### src/rtl/periodic_read_requester.sv
// Periodic-read injection source: an interval timer ticks, and each tick requests one bank
// (round-robin) from its command generator. The request is held until that bank accepts.
module periodic_read_requester #(
  parameter int unsigned NUM_BANKS      = 16,
  parameter int unsigned ROW_WIDTH      = 18,
  parameter int unsigned INTERVAL_WIDTH = 16,
  parameter int unsigned CNT_WIDTH      = 16
) (
  input  logic                           clk_i,
  input  logic                           rst_i,
  input  logic                           enable_i,
  input  logic [INTERVAL_WIDTH-1:0]      cfg_interval_i,
  input  logic [NUM_BANKS-1:0]           bank_open_i,
  input  logic [NUM_BANKS*ROW_WIDTH-1:0] bank_open_row_i,
  input  logic [NUM_BANKS-1:0]           per_rd_accept_i,
  output logic                           per_rd_req_o,
  output logic [NUM_BANKS-1:0]           inject_select_o,
  output logic                           inject_open_o,
  output logic [ROW_WIDTH-1:0]           inject_row_o,
  output logic                           busy_o,
  output logic [CNT_WIDTH-1:0]           issued_count_o,
  output logic [CNT_WIDTH-1:0]           overrun_count_o
);

  localparam int unsigned PtrW = (NUM_BANKS > 1) ? $clog2(NUM_BANKS) : 1;
  localparam logic [PtrW-1:0] LastBank = PtrW'(NUM_BANKS - 1);

  typedef enum logic [0:0] {StIdle, StReq} state_e;

  state_e                    state_q, state_d;
  logic [INTERVAL_WIDTH-1:0] interval_q, interval_d;
  logic [PtrW-1:0]           rr_ptr_q, rr_ptr_d;
  logic                      req_q, req_d;
  logic [NUM_BANKS-1:0]      select_q, select_d;
  logic                      open_q, open_d;
  logic [ROW_WIDTH-1:0]      row_q, row_d;
  logic [CNT_WIDTH-1:0]      issued_q, issued_d;
  logic [CNT_WIDTH-1:0]      overrun_q, overrun_d;

  logic                 run;
  logic                 tick;
  logic                 accept;
  logic                 sel_open;
  logic [ROW_WIDTH-1:0] sel_row;

  assign run    = enable_i && (cfg_interval_i != '0);
  assign tick   = run && (interval_q == cfg_interval_i - INTERVAL_WIDTH'(1));
  assign accept = per_rd_accept_i[rr_ptr_q];

  // A counter already past a shrunken interval simply rolls over at its max value.
  assign interval_d = (!run || tick) ? '0 : interval_q + INTERVAL_WIDTH'(1);

  always_comb begin
    sel_row  = '0;
    sel_open = bank_open_i[rr_ptr_q];
    for (int b = 0; b < int'(NUM_BANKS); b++) begin
      if (rr_ptr_q == PtrW'(b)) begin
        sel_row = bank_open_row_i[b*ROW_WIDTH +: ROW_WIDTH];
      end
    end
  end

  // State register
  always_ff @(posedge clk_i) begin
    if (rst_i) begin
      state_q    <= StIdle;
      interval_q <= '0;
      rr_ptr_q   <= '0;
      req_q      <= 1'b0;
      select_q   <= '0;
      open_q     <= 1'b0;
      row_q      <= '0;
      issued_q   <= '0;
      overrun_q  <= '0;
    end else begin
      state_q    <= state_d;
      interval_q <= interval_d;
      rr_ptr_q   <= rr_ptr_d;
      req_q      <= req_d;
      select_q   <= select_d;
      open_q     <= open_d;
      row_q      <= row_d;
      issued_q   <= issued_d;
      overrun_q  <= overrun_d;
    end
  end

  // Next state
  always_comb begin
    state_d = state_q;
    unique case (state_q)
      StIdle:  if (tick) state_d = StReq;
      StReq:   if (accept) state_d = StIdle;
      default: state_d = StIdle;
    endcase
  end

  // Registered output next values
  always_comb begin
    rr_ptr_d  = rr_ptr_q;
    req_d     = req_q;
    select_d  = select_q;
    open_d    = open_q;
    row_d     = row_q;
    issued_d  = issued_q;
    overrun_d = overrun_q;
    unique case (state_q)
      StIdle: begin
        if (tick) begin
          req_d    = 1'b1;
          select_d = NUM_BANKS'(1) << rr_ptr_q;
          open_d   = sel_open;
          row_d    = sel_open ? sel_row : '0;
        end
      end
      StReq: begin
        // Ticks during an outstanding request are dropped, even when it is being accepted.
        if (tick && (overrun_q != '1)) overrun_d = overrun_q + CNT_WIDTH'(1);
        if (accept) begin
          req_d    = 1'b0;
          select_d = '0;
          open_d   = 1'b0;
          row_d    = '0;
          rr_ptr_d = (rr_ptr_q == LastBank) ? '0 : rr_ptr_q + PtrW'(1);
          if (issued_q != '1) issued_d = issued_q + CNT_WIDTH'(1);
        end
      end
      default: ;
    endcase
  end

  assign per_rd_req_o    = req_q;
  assign inject_select_o = select_q;
  assign inject_open_o   = open_q;
  assign inject_row_o    = row_q;
  assign busy_o          = (state_q == StReq);
  assign issued_count_o  = issued_q;
  assign overrun_count_o = overrun_q;

endmodule

### config.mk
export PLATFORM = asap7
export DESIGN_NAME = periodic_read_requester
export DESIGN_NICKNAME = d
export VERILOG_FILES = /design/src/rtl/periodic_read_requester.sv
export SDC_FILE = /design/constraint.sdc
export NUM_CORES = 1
export LEC_CHECK = 0
export ABC_AREA = 1
export CAP_MARGIN = 20
export CORE_ASPECT_RATIO = 1.5
export CORE_MARGIN = 1.5
export CORE_UTILIZATION = 50
export CORNER = BC
export CTS_CLUSTER_SIZE = 30
export DETAILED_ROUTE_END_ITERATION = 6
export DONT_BUFFER_PORTS = 1
export PLACE_DENSITY_LB_ADDON = 0.1
export SETUP_SLACK_MARGIN = 5.0
export SYNTH_ARGS = -nofsm -noshare
export SYNTH_HDL_FRONTEND = slang
export SYNTH_SLANG_ARGS = --single-unit
export TNS_END_PERCENT = 20
### constraint.sdc
# times in ps, capacitances in fF
create_clock -name clk_i -period 500 [get_ports clk_i]
set_clock_uncertainty 10 [all_clocks]
set_input_delay 25 -clock clk_i [delete_from_list [all_inputs] [get_ports clk_i]]
set_output_delay 25 -clock clk_i [all_outputs]
set_load 2 [all_outputs]
Word level (Yosys, flattened, before mapping)
Cells that the tools add are included.
{"block": "classes", "add_sub_neg": 5, "order_cmp": 1, "eq_ne": 20, "shifts": 1, "n_mux": 36, "bitwise": 1, "n_reduce_logical": 12}
{"op": "18-bit two-way mux", "n": 19}
{"op": "16-bit by 1-bit adder with 16-bit output (second input constant)", "n": 3}
{"op": "18-bit one-hot mux with 2 select lines", "n": 1}
{"op": "4-bit == test (second input constant)", "n": 8}
{"op": "16-bit two-way mux", "n": 2}
{"op": "16-bit inequality test (second input constant)", "n": 2}
{"op": "16-bit one-hot mux with 2 select lines", "n": 1}
{"op": "16-bit == test", "n": 1}
{"op": "4-bit by 3-bit == test with 1-bit output (second input constant)", "n": 4}
{"op": "16-bit nonzero test", "n": 1}
{"op": "1-bit by 4-bit << shifter with 16-bit output (first input constant)", "n": 1}
{"op": "16-bit by 1-bit subtractor with 16-bit output (second input constant)", "n": 1}
{"op": "1-bit binary-select mux with 4-bit select", "n": 2}
{"op": "4-bit by 2-bit == test with 1-bit output (second input constant)", "n": 2}
{"op": "1-bit two-way mux", "n": 7}
{"op": "1-bit one-hot mux with 2 select lines", "n": 3}
{"op": "2-bit AND reduction", "n": 3}
{"op": "4-bit by 5-bit less-than comparator with 1-bit output (second input constant)", "n": 1}
{"op": "4-bit by 1-bit adder with 4-bit output (second input constant)", "n": 1}
{"op": "4-bit by 1-bit == test with 1-bit output (second input constant)", "n": 1}
{"op": "4-bit logical NOT", "n": 1}
{"op": "4-bit two-way mux", "n": 1}
{"op": "1-bit logical AND", "n": 3}
{"op": "3-bit AND reduction", "n": 1}
{"op": "6 further kinds", "n": 6}
{"block": "totals", "regBits": 89, "in_bits": 339, "out_inout_bits": 69, "word_cells": 85}

Longest topological paths before layout
Gate-level depths: netlist of the first run.
{"block": "logic_depth", "word_depth": 20, "depth_mapped": 20, "mapped_depth_nobuf": 19}

Worst setup path before layout of the first run
Ideal clock, no wire load.
{"block": "synth_path", "kind": "reg2reg", "from": "register overrun_q[0] (netlist: overrun_count_o[0])", "to": "register overrun_q[10] (netlist: overrun_count_o[10])", "setup_ps": 13.9, "arrival_time_ps": 298.4, "path_slack_ps": 177.7, "path_stages_with_launch": 21, "period_less_slack_ps": 322.3, "cell_sequence": "DFFHQNx1 -> NOR2x2 -> NAND2x2 -> NOR2x2 -> NAND2x2 -> NOR2x2 -> NAND2x2 -> NOR2x2 -> NAND2x2 -> NOR2x2 -> NAND2x2 -> NOR2x2 -> NAND2x2 -> NOR2x1 -> NAND2x1 -> OA21x2 -> NAND2x2 -> INVx5 -> BUFx12f -> NAND2x2 -> AOI21x1"}
{"block": "synth_between", "elab_chain_len": 3, "word_cells_on_any_way": 4, "cone_classes": "add/sub (1); eq/ne (1); reduce/logical (2)"}
{"item": "from (decl)", "line": "38", "text": "logic [CNT_WIDTH-1:0] overrun_q, overrun_d;"}
{"item": "from (signal assigned)", "line": "84", "text": "overrun_q <= overrun_d;"}
{"item": "parallel branches: the longest is 3 deep, another holds 16-bit by 1-bit adder with 16-bit output"}
Several ways; the timed one is not identified.
A chain may end at the register's enable or synchronous reset.

Worst setup path after layout of the first run
{"block": "layout_path", "from": "register rr_ptr_q[1]", "to": "register row_q[7] (netlist: inject_row_o[7])"}
{"block": "layout_between", "elab_chain_len": 20, "word_cells_on_any_way": 41, "cone_classes": "eq/ne (16); mux (23); reduce/logical (2)"}
{"item": "from (decl)", "line": "32", "text": "logic [PtrW-1:0] rr_ptr_q, rr_ptr_d;"}
{"item": "from (signal assigned)", "line": "78", "text": "rr_ptr_q <= rr_ptr_d;"}
{"item": "4-bit logical NOT", "line": "57", "text": "if (rr_ptr_q == PtrW'(b)) begin"}
{"item": "18-bit two-way mux (16 in series)", "line": "57"}
{"item": "18-bit two-way mux", "line": "113", "text": "row_d = sel_open ? sel_row : '0;"}
{"item": "18-bit two-way mux", "line": "109", "text": "if (tick) begin"}
{"item": "18-bit one-hot mux with 2 select lines", "line": "107", "text": "unique case (state_q)"}
{"item": "to (signal assigned)", "line": "82", "text": "row_q <= row_d;"}
{"item": "to (decl)", "line": "36", "text": "logic [ROW_WIDTH-1:0] row_q, row_d;"}
Parallel ways exist; a longest one is shown, timed or not. The select of a mux whose other input is x is not followed.

==> results.md, run 1 <==
- Drt pass-1 iters: 6
- Most common cell in the netlist: INVx1
- WHS Endpoint: interval_q[0]
- N_diodes: 0
- Max-Cap Viols: 0
- Reg2reg end: inject_row_o[7]
- Die area: 351 µm²
- HPWL Detailed: 3230 µm
- Flop pwr share: 0.490
- GRT Total Usage: 0.128
- Crit path max-delay cell type: INVx1
- Clock buffer depth: 2
- Worst-margin pin slew: 150 ps
- Pwr/cell area: 4160 nW/µm²
- Share of flip-flops with an asynchronous set or reset: 0
- CTS clk-pin slew, worst paths: 22 ps
- Max VDD drop: 0.00194 V
- Die Wd: 15.8 µm
- Share of the synthesized area in the top cell type: 0.211
- Unrepaired setup endpoints after global routing: no
- Number of global-route vias before repair: 8900
- Arrival @ worst endpoint: 419 ps
- Detailed-route DRC error count: 0
- WL/cell: 3.20 µm
- Combinational share of power: 0.123
- Data required time at the worst endpoint: 527 ps
- Final min period: 392 ps
- Status: complete, no violations
- Critical Setup Path Class: register to register
- Slew Viols, Final: 0
- Final count of hold timing violations: 0
- Cell taking the most area after synthesis: DFFHQNx1
- Critical Path, Cell by Cell: INVx1 > NOR2x1 > AND2x2 > INVx1 > OA21x2 > OAI21x1 > AOI21x1 > OAI21x1 > AOI21x1 > BUFx2 > OAI21x1 > BUFx2 > AOI21x1
- Netlist cell types: 40
- Total Neg Setup Slack: 0 ps
- Final setup violation count: 0
- Core area: 241 µm²
- Crit path largest cell delay: 77 ps
- Critical path fanouts, max: 20
- CTS sink count: 89
- Routed WL: 3880 µm
- Hold depth: 3
- Iteration-0 DRC Markers: 217
- Wl on M2: 1120 µm
- Via count: 9619
- Global route overflow: 0
- Syn Nets: 1374
- Row count: 70
- I/O Buffers: 0
- Initial core utilization: 0.511
- Htree depth: 3
- Switching power: 0.142 mW
- M4 WL post-DR: 597 µm
- Max Fclk: 2550 MHz
- Mapped Cells: 1035
- Drt via density: 7.92
- Switching share of total power: 0.261
- Top cells by count, synth: INVx1, NAND2x1, AOI21x1
- Root Driver: BUFx4
- Die Span Y: 22.2 µm
- FF-to-FF setup slack: 108 ps
- CTS tree: done
- Worst Hold Launch: cfg_interval_i[15]
- Detail Route Antenna Nets: 0
- Worst Hold Class: input pin to register
- FF-to-FF Start: rr_ptr_q[1]
- R2R depth: 13
- Pleak: 84.9 nW
- Ys flop type: DFFHQNx1
- Post-synthesis instance area: 123 µm²
- Largest net degree at the start of global routing: 61
- Hold Worst Slack: 4.49 ps
- Synth area leaders: DFFHQNx1, AOI21x1, NAND2x1
- TritonCTS buffer count: 9
- Seq/Total Area, Yosys: 0.211
- Routability Congestion: 0.651
- Share of layout cells above drive strength 1: 0.259
- Period utilization: 0.784
- Clk network pwr share: 0.388
- Worst Setup Start Kind: register
- Area grow syn2layout: 6.59%
- Routed wl M3: 1830 µm
- Endpoint class of the critical path: register
- Synthesized flop and latch total: 89
- Yosys Warn Count: 1
- Global-route wire length before repair: 5430 µm
- Nets: 1408
- Slew Limit Headroom: 0.530
- Fillcell total: 1323
- Internal Power: 0.402 mW
- Clock Latency Late Sink: 50 ps
- I/O Pins: 408
- Mapped Avg Cell Area: 0.119 µm²
- Top Layer Used: M5
cell usage in the layout, fill, tap and decap left out, types with 3 or more instances in the layout:
cell type	n
BUFx4	9
OR2x2	9
AO32x1	9
XOR2x2	41
NAND3x1	23
AOI21x1	102
NAND2x2	25
AO22x1	8
OAI21x1	60
AO221x1	26
OA22x2	6
NOR2x2	10
NOR3x1	9
BUFx2	75
INVx2	5
AOI211x1	8
DFFHQNx1	89
AOI221x1	21
OAI22x1	3
XNOR2x2	3
AO21x1	88
OA21x2	48
NOR2x1	63
AND2x2	28
NAND2x1	105
BUFx3	3
AOI22x1	19
INVx1	136
AND3x1	22
sequential cells by signal, indices dropped and copies added (netlist names):
register / count
busy_o: 1
inject_open_o: 1
inject_row_o: 18
inject_select_o: 16
interval_q: 16
issued_count_o: 16
overrun_count_o: 16
per_rd_req_o: 1
rr_ptr_q: 4
power by group through the flow:
stage | Sequential (mW) | Clock, mW | Combinational (mW)
4_1_cts | 0.267 | 0.213 | 0.0669
5_1_grt | 0.267 | 0.221 | 0.0693
2_1_floorplan | 0.278 | 0 | 0.0540
3_5_place_dp | 0.278 | 0 | 0.0539
3_3_place_gp | 0.278 | 0 | 0.0538
6_report | 0.267 | 0.211 | 0.0668
per-layer routing:
layer,up-vias,track usage
M1,3597,-
M2,4946,0.225
M3,825,0.270
M4,251,0.0702
M5,0,0.0606
M6,0,0
M7,-,0
cell type report:
cell class / instances / area [µm²] / share of cell area
multi-input cells: 746 / 85.9 / 0.655
flip-flops and latches: 89 / 26.0 / 0.198
inverters: 143 / 6.42 / 0.0489
repair buffers: 80 / 6.05 / 0.0462
well taps: 140 / 4.08 / 0.0311
clock buffers: 12 / 1.82 / 0.0139
clock inverters: 4 / 0.860 / 0.00656
logic make-up after synthesis:
kind of cell | after synthesis | share of synthesized area
AND/OR/NAND/NOR | 302 | 0.256
XOR/XNOR | 44 | 0.0574
AO/OA/AOI/OAI | 400 | 0.385
buffers and inverters | 200 | 0.0905
flip-flops | 89 | 0.211
timing repair:
item | 4_1_cts | 5_1_grt
endpoints found under the hold margin | 64 | 0
hold buffers | 76 | 0
setup buffers | 0 | 0
worst max-delay path: cells and delay by family (launching register included):
| family | cells | cell delay, ps |
|---|---|---|
| buf+inv | 4 | 129 |
| compound gates | 7 | 91 |
| simple gates | 2 | 84 |
| flops | 1 | 49 |
how the worst max path moves through the flow:
stage                             from             endpoint  slack, ps  depth (start not counted)
CTS                        rr_ptr_q[1]      inject_row_o[7]        118                         13
finish                     rr_ptr_q[1]      inject_row_o[7]        108                         13
global route               rr_ptr_q[1]      inject_row_o[7]        103                         13
detailed placement         rr_ptr_q[0]   inject_select_o[2]        138                         11
global placement           rr_ptr_q[0]   inject_select_o[4]        144                         11
floorplan           overrun_count_o[0]  overrun_count_o[10]        178                         20
through the flow:
stage	area, µm²	setup WS (ps)	utilization	power [mW]	cells
after global routing	131	103	0.544	0.557	1214
final	131	108	0.544	0.545	1214
after detailed placement	123	138	0.510	0.332	1122
after global placement	123	144	0.510	0.332	1122
after floorplan	123	178	-	0.332	1035
after CTS	131	118	0.544	0.547	1214
No activity file was read; power rests on OpenSTA's default activity.
==> inputs of run 2 (changes only) <==
--- a/config.mk
+++ b/config.mk
@@ -5,7 +5,7 @@
 export SDC_FILE = /design/constraint.sdc
 export NUM_CORES = 1
 export LEC_CHECK = 0
-export ABC_AREA = 1
+export ABC_AREA = 0
 export CAP_MARGIN = 20
 export CORE_ASPECT_RATIO = 1.5
 export CORE_MARGIN = 1.5
==> constraint.sdc (replaced) <==
# times in ps, capacitances in fF
create_clock -name clk_i -period 330 [get_ports clk_i]
set_clock_uncertainty 10 [all_clocks]
set_input_delay 16.5 -clock clk_i [delete_from_list [all_inputs] [get_ports clk_i]]
set_output_delay 16.5 -clock clk_i [all_outputs]
set_load 2 [all_outputs]
==> results.md, run 2 <==
- Seq/Total Area, Yosys: 0.248 (+0.0366)
- Buffers and inverters on the worst path: 2 (-2)
- Routability Congestion: 0.632 (-2.9%)
- CTS clk-pin slew, worst paths: 22 ps (about the same)
- Yosys Warn Count: 1 (unchanged)
- Die Span Y: 20.7 µm (-6.7%)
- Total power: 0.723 mW (+33%)
- Clock buffer depth: 2 (unchanged)
- Core area: 207 µm² (-14%)
- Synthesized flop and latch total: 89 (unchanged)
- Final instance count without filler cells: 1095 (-9.8%)
- Mapped Avg Cell Area: 0.118 µm² (-1.0%)
- Max VDD drop: 0.00249 V (+28%)
- TritonCTS buffer count: 9 (unchanged)
- Placed cell count: 984 (-12%)
- Global route overflow: 0 (unchanged)
- Detailed-route DRC error count: 0 (unchanged)
- N_diodes: 0 (unchanged)
- Mapped Cells: 891 (-14%)
- Row count: 65 (-7.1%)
- Worst Setup Start Kind: register
- Drt via density: 8.86 (+12%)
- Die area: 307 µm² (-12%)
- Most frequent cells in the layout: INVx1, BUFx2, DFFHQNx1
- Nets: 1299 (-7.7%)
- Most common cell after layout, fill and taps aside: INVx1
- Netlist cell types: 35 (-13%)
- Root Driver: BUFx4
- WL/cell: 3.41 µm (+6.8%)
- Largest net degree at the start of global routing: 39 (-36%)
- Crit path max-delay cell type: OR4x1
- Cell with the most instances on the worst path: OR4x1
- Worst Hold Class: input pin to register
- Detail Route Antenna Nets: 0 (unchanged)
- Max-Cap Viols: 0 (unchanged)
- Final count of hold timing violations: 0 (unchanged)
- Top Layer Used: M7
- Top cells by count, synth: INVx1, DFFHQNx1, AO21x1
- Slew Viols, Final: 0 (unchanged)
- Drt pass-1 iters: 4 (-2)
- Share of flip-flops with an asynchronous set or reset: 0 (unchanged)
- Post-synthesis instance area: 105 µm² (-15%)
- Period utilization: 0.972 (+0.188)
- Initial core utilization: 0.507 (-0.00332)
- CTS sink count: 89 (unchanged)
- FF-to-FF setup slack: 9 ps (-99 ps)
- Max reg flops: 18 (unchanged)
- Hold Worst Slack: 2.31 ps (-2.18 ps)
- GRT Total Usage: 0.139 (+0.0109)
- Crit path largest cell delay: 66 ps (-12 ps)
- Status: complete, no violations
- Synth area leaders: DFFHQNx1, AO21x1, AO222x2
- Wl on M2: 1060 µm (-5.7%)
- I/O Buffers: 0 (unchanged)
- Final setup violation count: 0 (unchanged)
- Most common cell in the netlist: INVx1
- Global-route wire length before repair: 5350 µm (-1.4%)
- Routed WL: 3740 µm (-3.7%)
- Critical Setup Path Class: register to register
- Critical path fanouts, max: 38 (+90%)
- Htree depth: 3 (unchanged)
- Critical Path, Cell by Cell: BUFx6f > INVx1 > OR4x1 > OR2x2 > OA211x2 > AO222x2 > OR4x1 > NAND2x1 > OAI22x1
- Share of the synthesized area in the top cell type: 0.248 (+0.0366)
- Slew Limit Headroom: 0.638 (+0.108)
- CP top delay family: simple AND/OR/NAND/NOR gates
- Arrival @ worst endpoint: 359 ps (-60 ps)
- I/O Pins: 408 (unchanged)
- Clock Latency Late Sink: 51 ps (about the same)
- Final min period: 321 ps (-71.1 ps)
- Share of layout cells above drive strength 1: 0.363 (+0.104)
- Routed wl M3: 1730 µm (-5.9%)
- Max Fclk: 3120 MHz (+22%)
- Endpoint class of the critical path: register
- Data required time at the worst endpoint: 368 ps (-159 ps)
- Ys flop type: DFFHQNx1
- HPWL Detailed: 3020 µm (-6.5%)
- Unrepaired setup endpoints after global routing: yes
- Iteration-0 DRC Markers: 262 (+21%)
- Die Wd: 14.8 µm (-6.2%)
- Pleak: 80.7 nW (-4.9%)
- CTS tree: done
- Pwr/cell area: 6320 nW/µm² (+52%)
- Syn Nets: 1230 (-10%)
- Cell taking the most area after synthesis: DFFHQNx1
- Worst-margin pin slew: 116 ps (-34.5 ps)
- M4 WL post-DR: 591 µm (-1.0%)
- Total Neg Setup Slack: 0 ps (unchanged)
- Number of global-route vias before repair: 8995 (+1.1%)
- Via count: 9706 (+0.90%)
- Area grow syn2layout: 9.25%
-- run 2: per-layer routing --
metal,vias to the layer above,GRT usage
M1,3437,-
M2,4904,0.245
M3,1027,0.280
M4,310,0.0805
M5,22,0.0719
M6,6,0.00741
M7,-,0
-- run 2: final cells by class --
cell class,instances,area [µm²]
clock buffer,10,0.991
sequential,89,26.0
clock inverter,6,0.525
multi-input combinational,634,69.0
timing repair buffer,124,9.75
fill,1125,92.1
inverter,102,4.46
tap,130,3.79
-- run 2: stage by stage --
step	area (µm²)	util	setup WS, ps
2_1_floorplan	105	-	29.4
3_3_place_gp	106	0.513	13.0
3_5_place_dp	106	0.513	8.00
4_1_cts	114	0.553	12.4
5_1_grt	114	0.554	1.48
6_report	114	0.554	9.38
-- run 2: cells by family after synthesis --
kind of cell           synth area share
AND/OR/NAND/NOR                   0.261
XOR/XNOR                         0.0474
AO/OA/AOI/OAI                     0.350
flip-flops                        0.248
buffers and inverters            0.0939
-- run 2: worst paths after layout --
check,start,to,cells after the start
max,rr_ptr_q[1],inject_row_o[5],9
min,bank_open_row_i[247],inject_row_o[13],4
max reg2reg,rr_ptr_q[1],inject_row_o[5],9
min reg2reg,inject_row_o[7],inject_row_o[7],1
-- run 2: repair_timing --
item                                    CTS  global route
endpoints found under the setup margin    0             7
hold endpoints to repair                 73             3
gates resized for setup                   0             1
setup buffers                             0             0
hold buffers                             91             4
-- run 2: tightest hold or removal path, delay by kind of cell --
family,cells,cell delay (ps)
and+or+nand+nor,2,19
AOI/OAI and AO/OA,2,24
-- run 2: power by group --
part           internal (mW)  switching (mW)
Sequential             0.404        0.000382
Clock                 0.0817           0.157
Combinational         0.0468          0.0339
Total                  0.532           0.191
==> inputs of run 3 (changes only) <==
--- a/config.mk
+++ b/config.mk
@@ -15,7 +15,7 @@
 export DETAILED_ROUTE_END_ITERATION = 6
 export DONT_BUFFER_PORTS = 1
 export PLACE_DENSITY_LB_ADDON = 0.1
-export SETUP_SLACK_MARGIN = 5.0
+export SETUP_SLACK_MARGIN = 15.0
 export SYNTH_ARGS = -nofsm -noshare
 export SYNTH_HDL_FRONTEND = slang
 export SYNTH_SLANG_ARGS = --single-unit
==> results.md, run 3 (synthesis results as in run 2) <==
- Drt via density: 8.77 (-1.0%)
- R2R depth: 9 (unchanged)
- Pleak: 81.3 nW (+0.65%)
- Detail Route Antenna Nets: 0 (unchanged)
- Clock buffer depth: 2 (unchanged)
- Crit path max-delay cell type: OR3x1
- Global route overflow: 0 (unchanged)
- CP top delay family: simple AND/OR/NAND/NOR gates
- Critical Path, Cell by Cell: BUFx6f > NAND2x1 > OA211x2 > OR3x1 > AND3x1 > OR3x1 > OR5x1 > XNOR2x2 > AND2x2
- N_diodes: 0 (unchanged)
- Placed cell area: 106 µm² (unchanged)
- Max-Cap Viols: 0 (unchanged)
- Slew Viols, Final: 0 (unchanged)
- Cell area after layout: 115 µm² (+0.46%)
- Row count: 65 (unchanged)
- Max reg flops: 18 (unchanged)
- Critical Setup Path Class: register to register
- Routed wl M3: 1730 µm (+0.12%)
- Largest net degree at the start of global routing: 39 (unchanged)
- Period utilization: 0.935 (-0.0361)
- Via count: 9669 (-0.38%)
- Core area: 207 µm² (unchanged)
- Global-route wire length before repair: 5380 µm (+0.41%)
- Htree depth: 3 (unchanged)
- Buffers and inverters on the worst path: 1 (-1)
- Root Driver: BUFx4
- Slew Limit Headroom: 0.636 (-0.00174)
- Final instance count without filler cells: 1102 (+0.64%)
- Postcts setup bufs: 0 (unchanged)
- Final count of hold timing violations: 0 (unchanged)
- Reg2reg end: issued_count_o[14]
- TritonCTS buffer count: 9 (unchanged)
- Number of global-route vias before repair: 9002 (+0.078%)
- I/O Buffers: 0 (unchanged)
- Total Neg Setup Slack: 0 ps (unchanged)
- Die area: 307 µm² (unchanged)
- Area grow syn2layout: 9.75%
- Clock Latency Late Sink: 52 ps (about the same)
- Final min period: 309 ps (-11.9 ps)
- HPWL Detailed: 3020 µm (unchanged)
- WP depth: 9 (unchanged)
- Drt pass-1 iters: 7 (+3)
- Iteration-0 DRC Markers: 246 (-6.1%)
- WL/cell: 3.39 µm (-0.66%)
- Max VDD drop: 0.00248 V (-0.12%)
- FF-to-FF setup slack: 21 ps (+12 ps)
- Routed WL: 3740 µm (about the same)
- Most common cell after layout, fill and taps aside: BUFx2
- Initial core utilization: 0.507 (unchanged)
- I/O Pins: 408 (unchanged)
- Critical path fanouts, max: 38 (unchanged)
- CTS sink count: 89 (unchanged)
- Placed cell count: 984 (unchanged)
- Cell with the most instances on the worst path: OR3x1
- Worst Setup Start Kind: register
- Status: complete, no violations
- Unrepaired setup endpoints after global routing: yes
- Die Span Y: 20.7 µm (unchanged)
- FF-to-FF Start: rr_ptr_q[1]
- Arrival @ worst endpoint: 342 ps (-17 ps)
- Setup crit end: issued_count_o[14]
- Crit. Startpoint: rr_ptr_q[1]
- Data required time at the worst endpoint: 363 ps (-5 ps)
- Crit path largest cell delay: 49 ps (-17 ps)
- Detailed-route DRC error count: 0 (unchanged)
- Pwr/cell area: 6300 nW/µm² (-0.34%)
- CTS tree: done
- Routability Congestion: 0.632 (unchanged)
- Most frequent cells in the layout: BUFx2, INVx1, DFFHQNx1
- Max Fclk: 3240 MHz (+3.9%)
- Nets: 1306 (+0.54%)
- Final setup violation count: 0 (unchanged)
- Wl on M2: 1050 µm (-0.28%)
- Placement Setup Slack: 8.00 ps (unchanged)
- CTS clk-pin slew, worst paths: 23 ps (about the same)
- Share of layout cells above drive strength 1: 0.368 (+0.00562)
- Die Wd: 14.8 µm (unchanged)
- Worst Hold Class: input pin to register
- Final Util: 0.557 (+0.00254)
- Endpoint class of the critical path: register
- M4 WL post-DR: 597 µm (+1.0%)
- GRT Total Usage: 0.140 (+0.000531)
- Worst-margin pin slew: 117 ps (+0.558 ps)
- Worst setup margin: 21.3 ps (+11.9 ps)
[run 3: cell count changes in the layout (fill, tap and decap cells not counted)]
| cell | change |
|---|---|
| AND3x1 | -1 |
| AND4x1 | +1 |
| OR4x2 | +1 |
| BUFx2 | +7 |
| OR4x1 | -1 |
| AND3x2 | +1 |
| AND4x2 | -1 |
[run 3: power by group]
part | internal, mW | switching (mW) | leakage [nW]
registers | 0.404 | 0.000382 | 14.7
logic | 0.0482 | 0.0345 | 65.5
clock network | 0.0817 | 0.156 | 1.12
total | 0.533 | 0.191 | 81.3
[run 3: worst min-delay path by stage]
stage                     cells after the start             endpoint            startpoint  slack, ps
after CTS                                     4      inject_row_o[8]  bank_open_row_i[278]       0.02
after global placement                        1  overrun_count_o[15]                 rst_i          6
after global routing                          4      inject_row_o[1]  bank_open_row_i[127]        0.1
final                                         4      inject_row_o[4]  bank_open_row_i[130]          2
after floorplan                               3     inject_row_o[11]  bank_open_row_i[227]         23
after detailed placement                      1  overrun_count_o[15]                 rst_i          4
[run 3: repair_timing]
| item | CTS | global route |
|---|---|---|
| pin swaps | 0 | 0 |
| hold buffers | 98 | 4 |
| hold endpoints to repair | 73 | 3 |
| setup endpoints to repair | 8 | 7 |
| resized for setup | 1 | 1 |
[run 3: cell type report]
type | instances | area, µm²
clock buffers | 10 | 0.991
clock inverters | 6 | 0.525
fillers | 1110 | 91.6
inverters | 102 | 4.46
multi-input cells | 634 | 69.0
flip-flops and latches | 89 | 26.0
well taps | 130 | 3.79
repair buffers | 131 | 10.3
[run 3: worst min-delay path: cells and delay by family]
family,cells,cell delay (ps)
AO/OA/AOI/OAI,2,25
AND/OR/NAND/NOR,2,19
[run 3: through the flow]
stage          total power, mW  hold slack (ps)
2_1_floorplan            0.482             22.9
3_3_place_gp             0.482             5.97
3_5_place_dp             0.482             4.30
5_1_grt                  0.743           0.0994
6_report                 0.724             2.43
4_1_cts                  0.726           0.0201
[run 3: layer usage]
metal | part of all wire | up-vias | track usage
M1 | - | 3451 | -
M2 | 0.28 | 4865 | 0.251
M3 | 0.46 | 1031 | 0.281
M4 | 0.16 | 300 | 0.0774
M5 | 0.090 | 18 | 0.0708
M6 | 0.0054 | 4 | 0.00741
M7 | 0 | - | 0
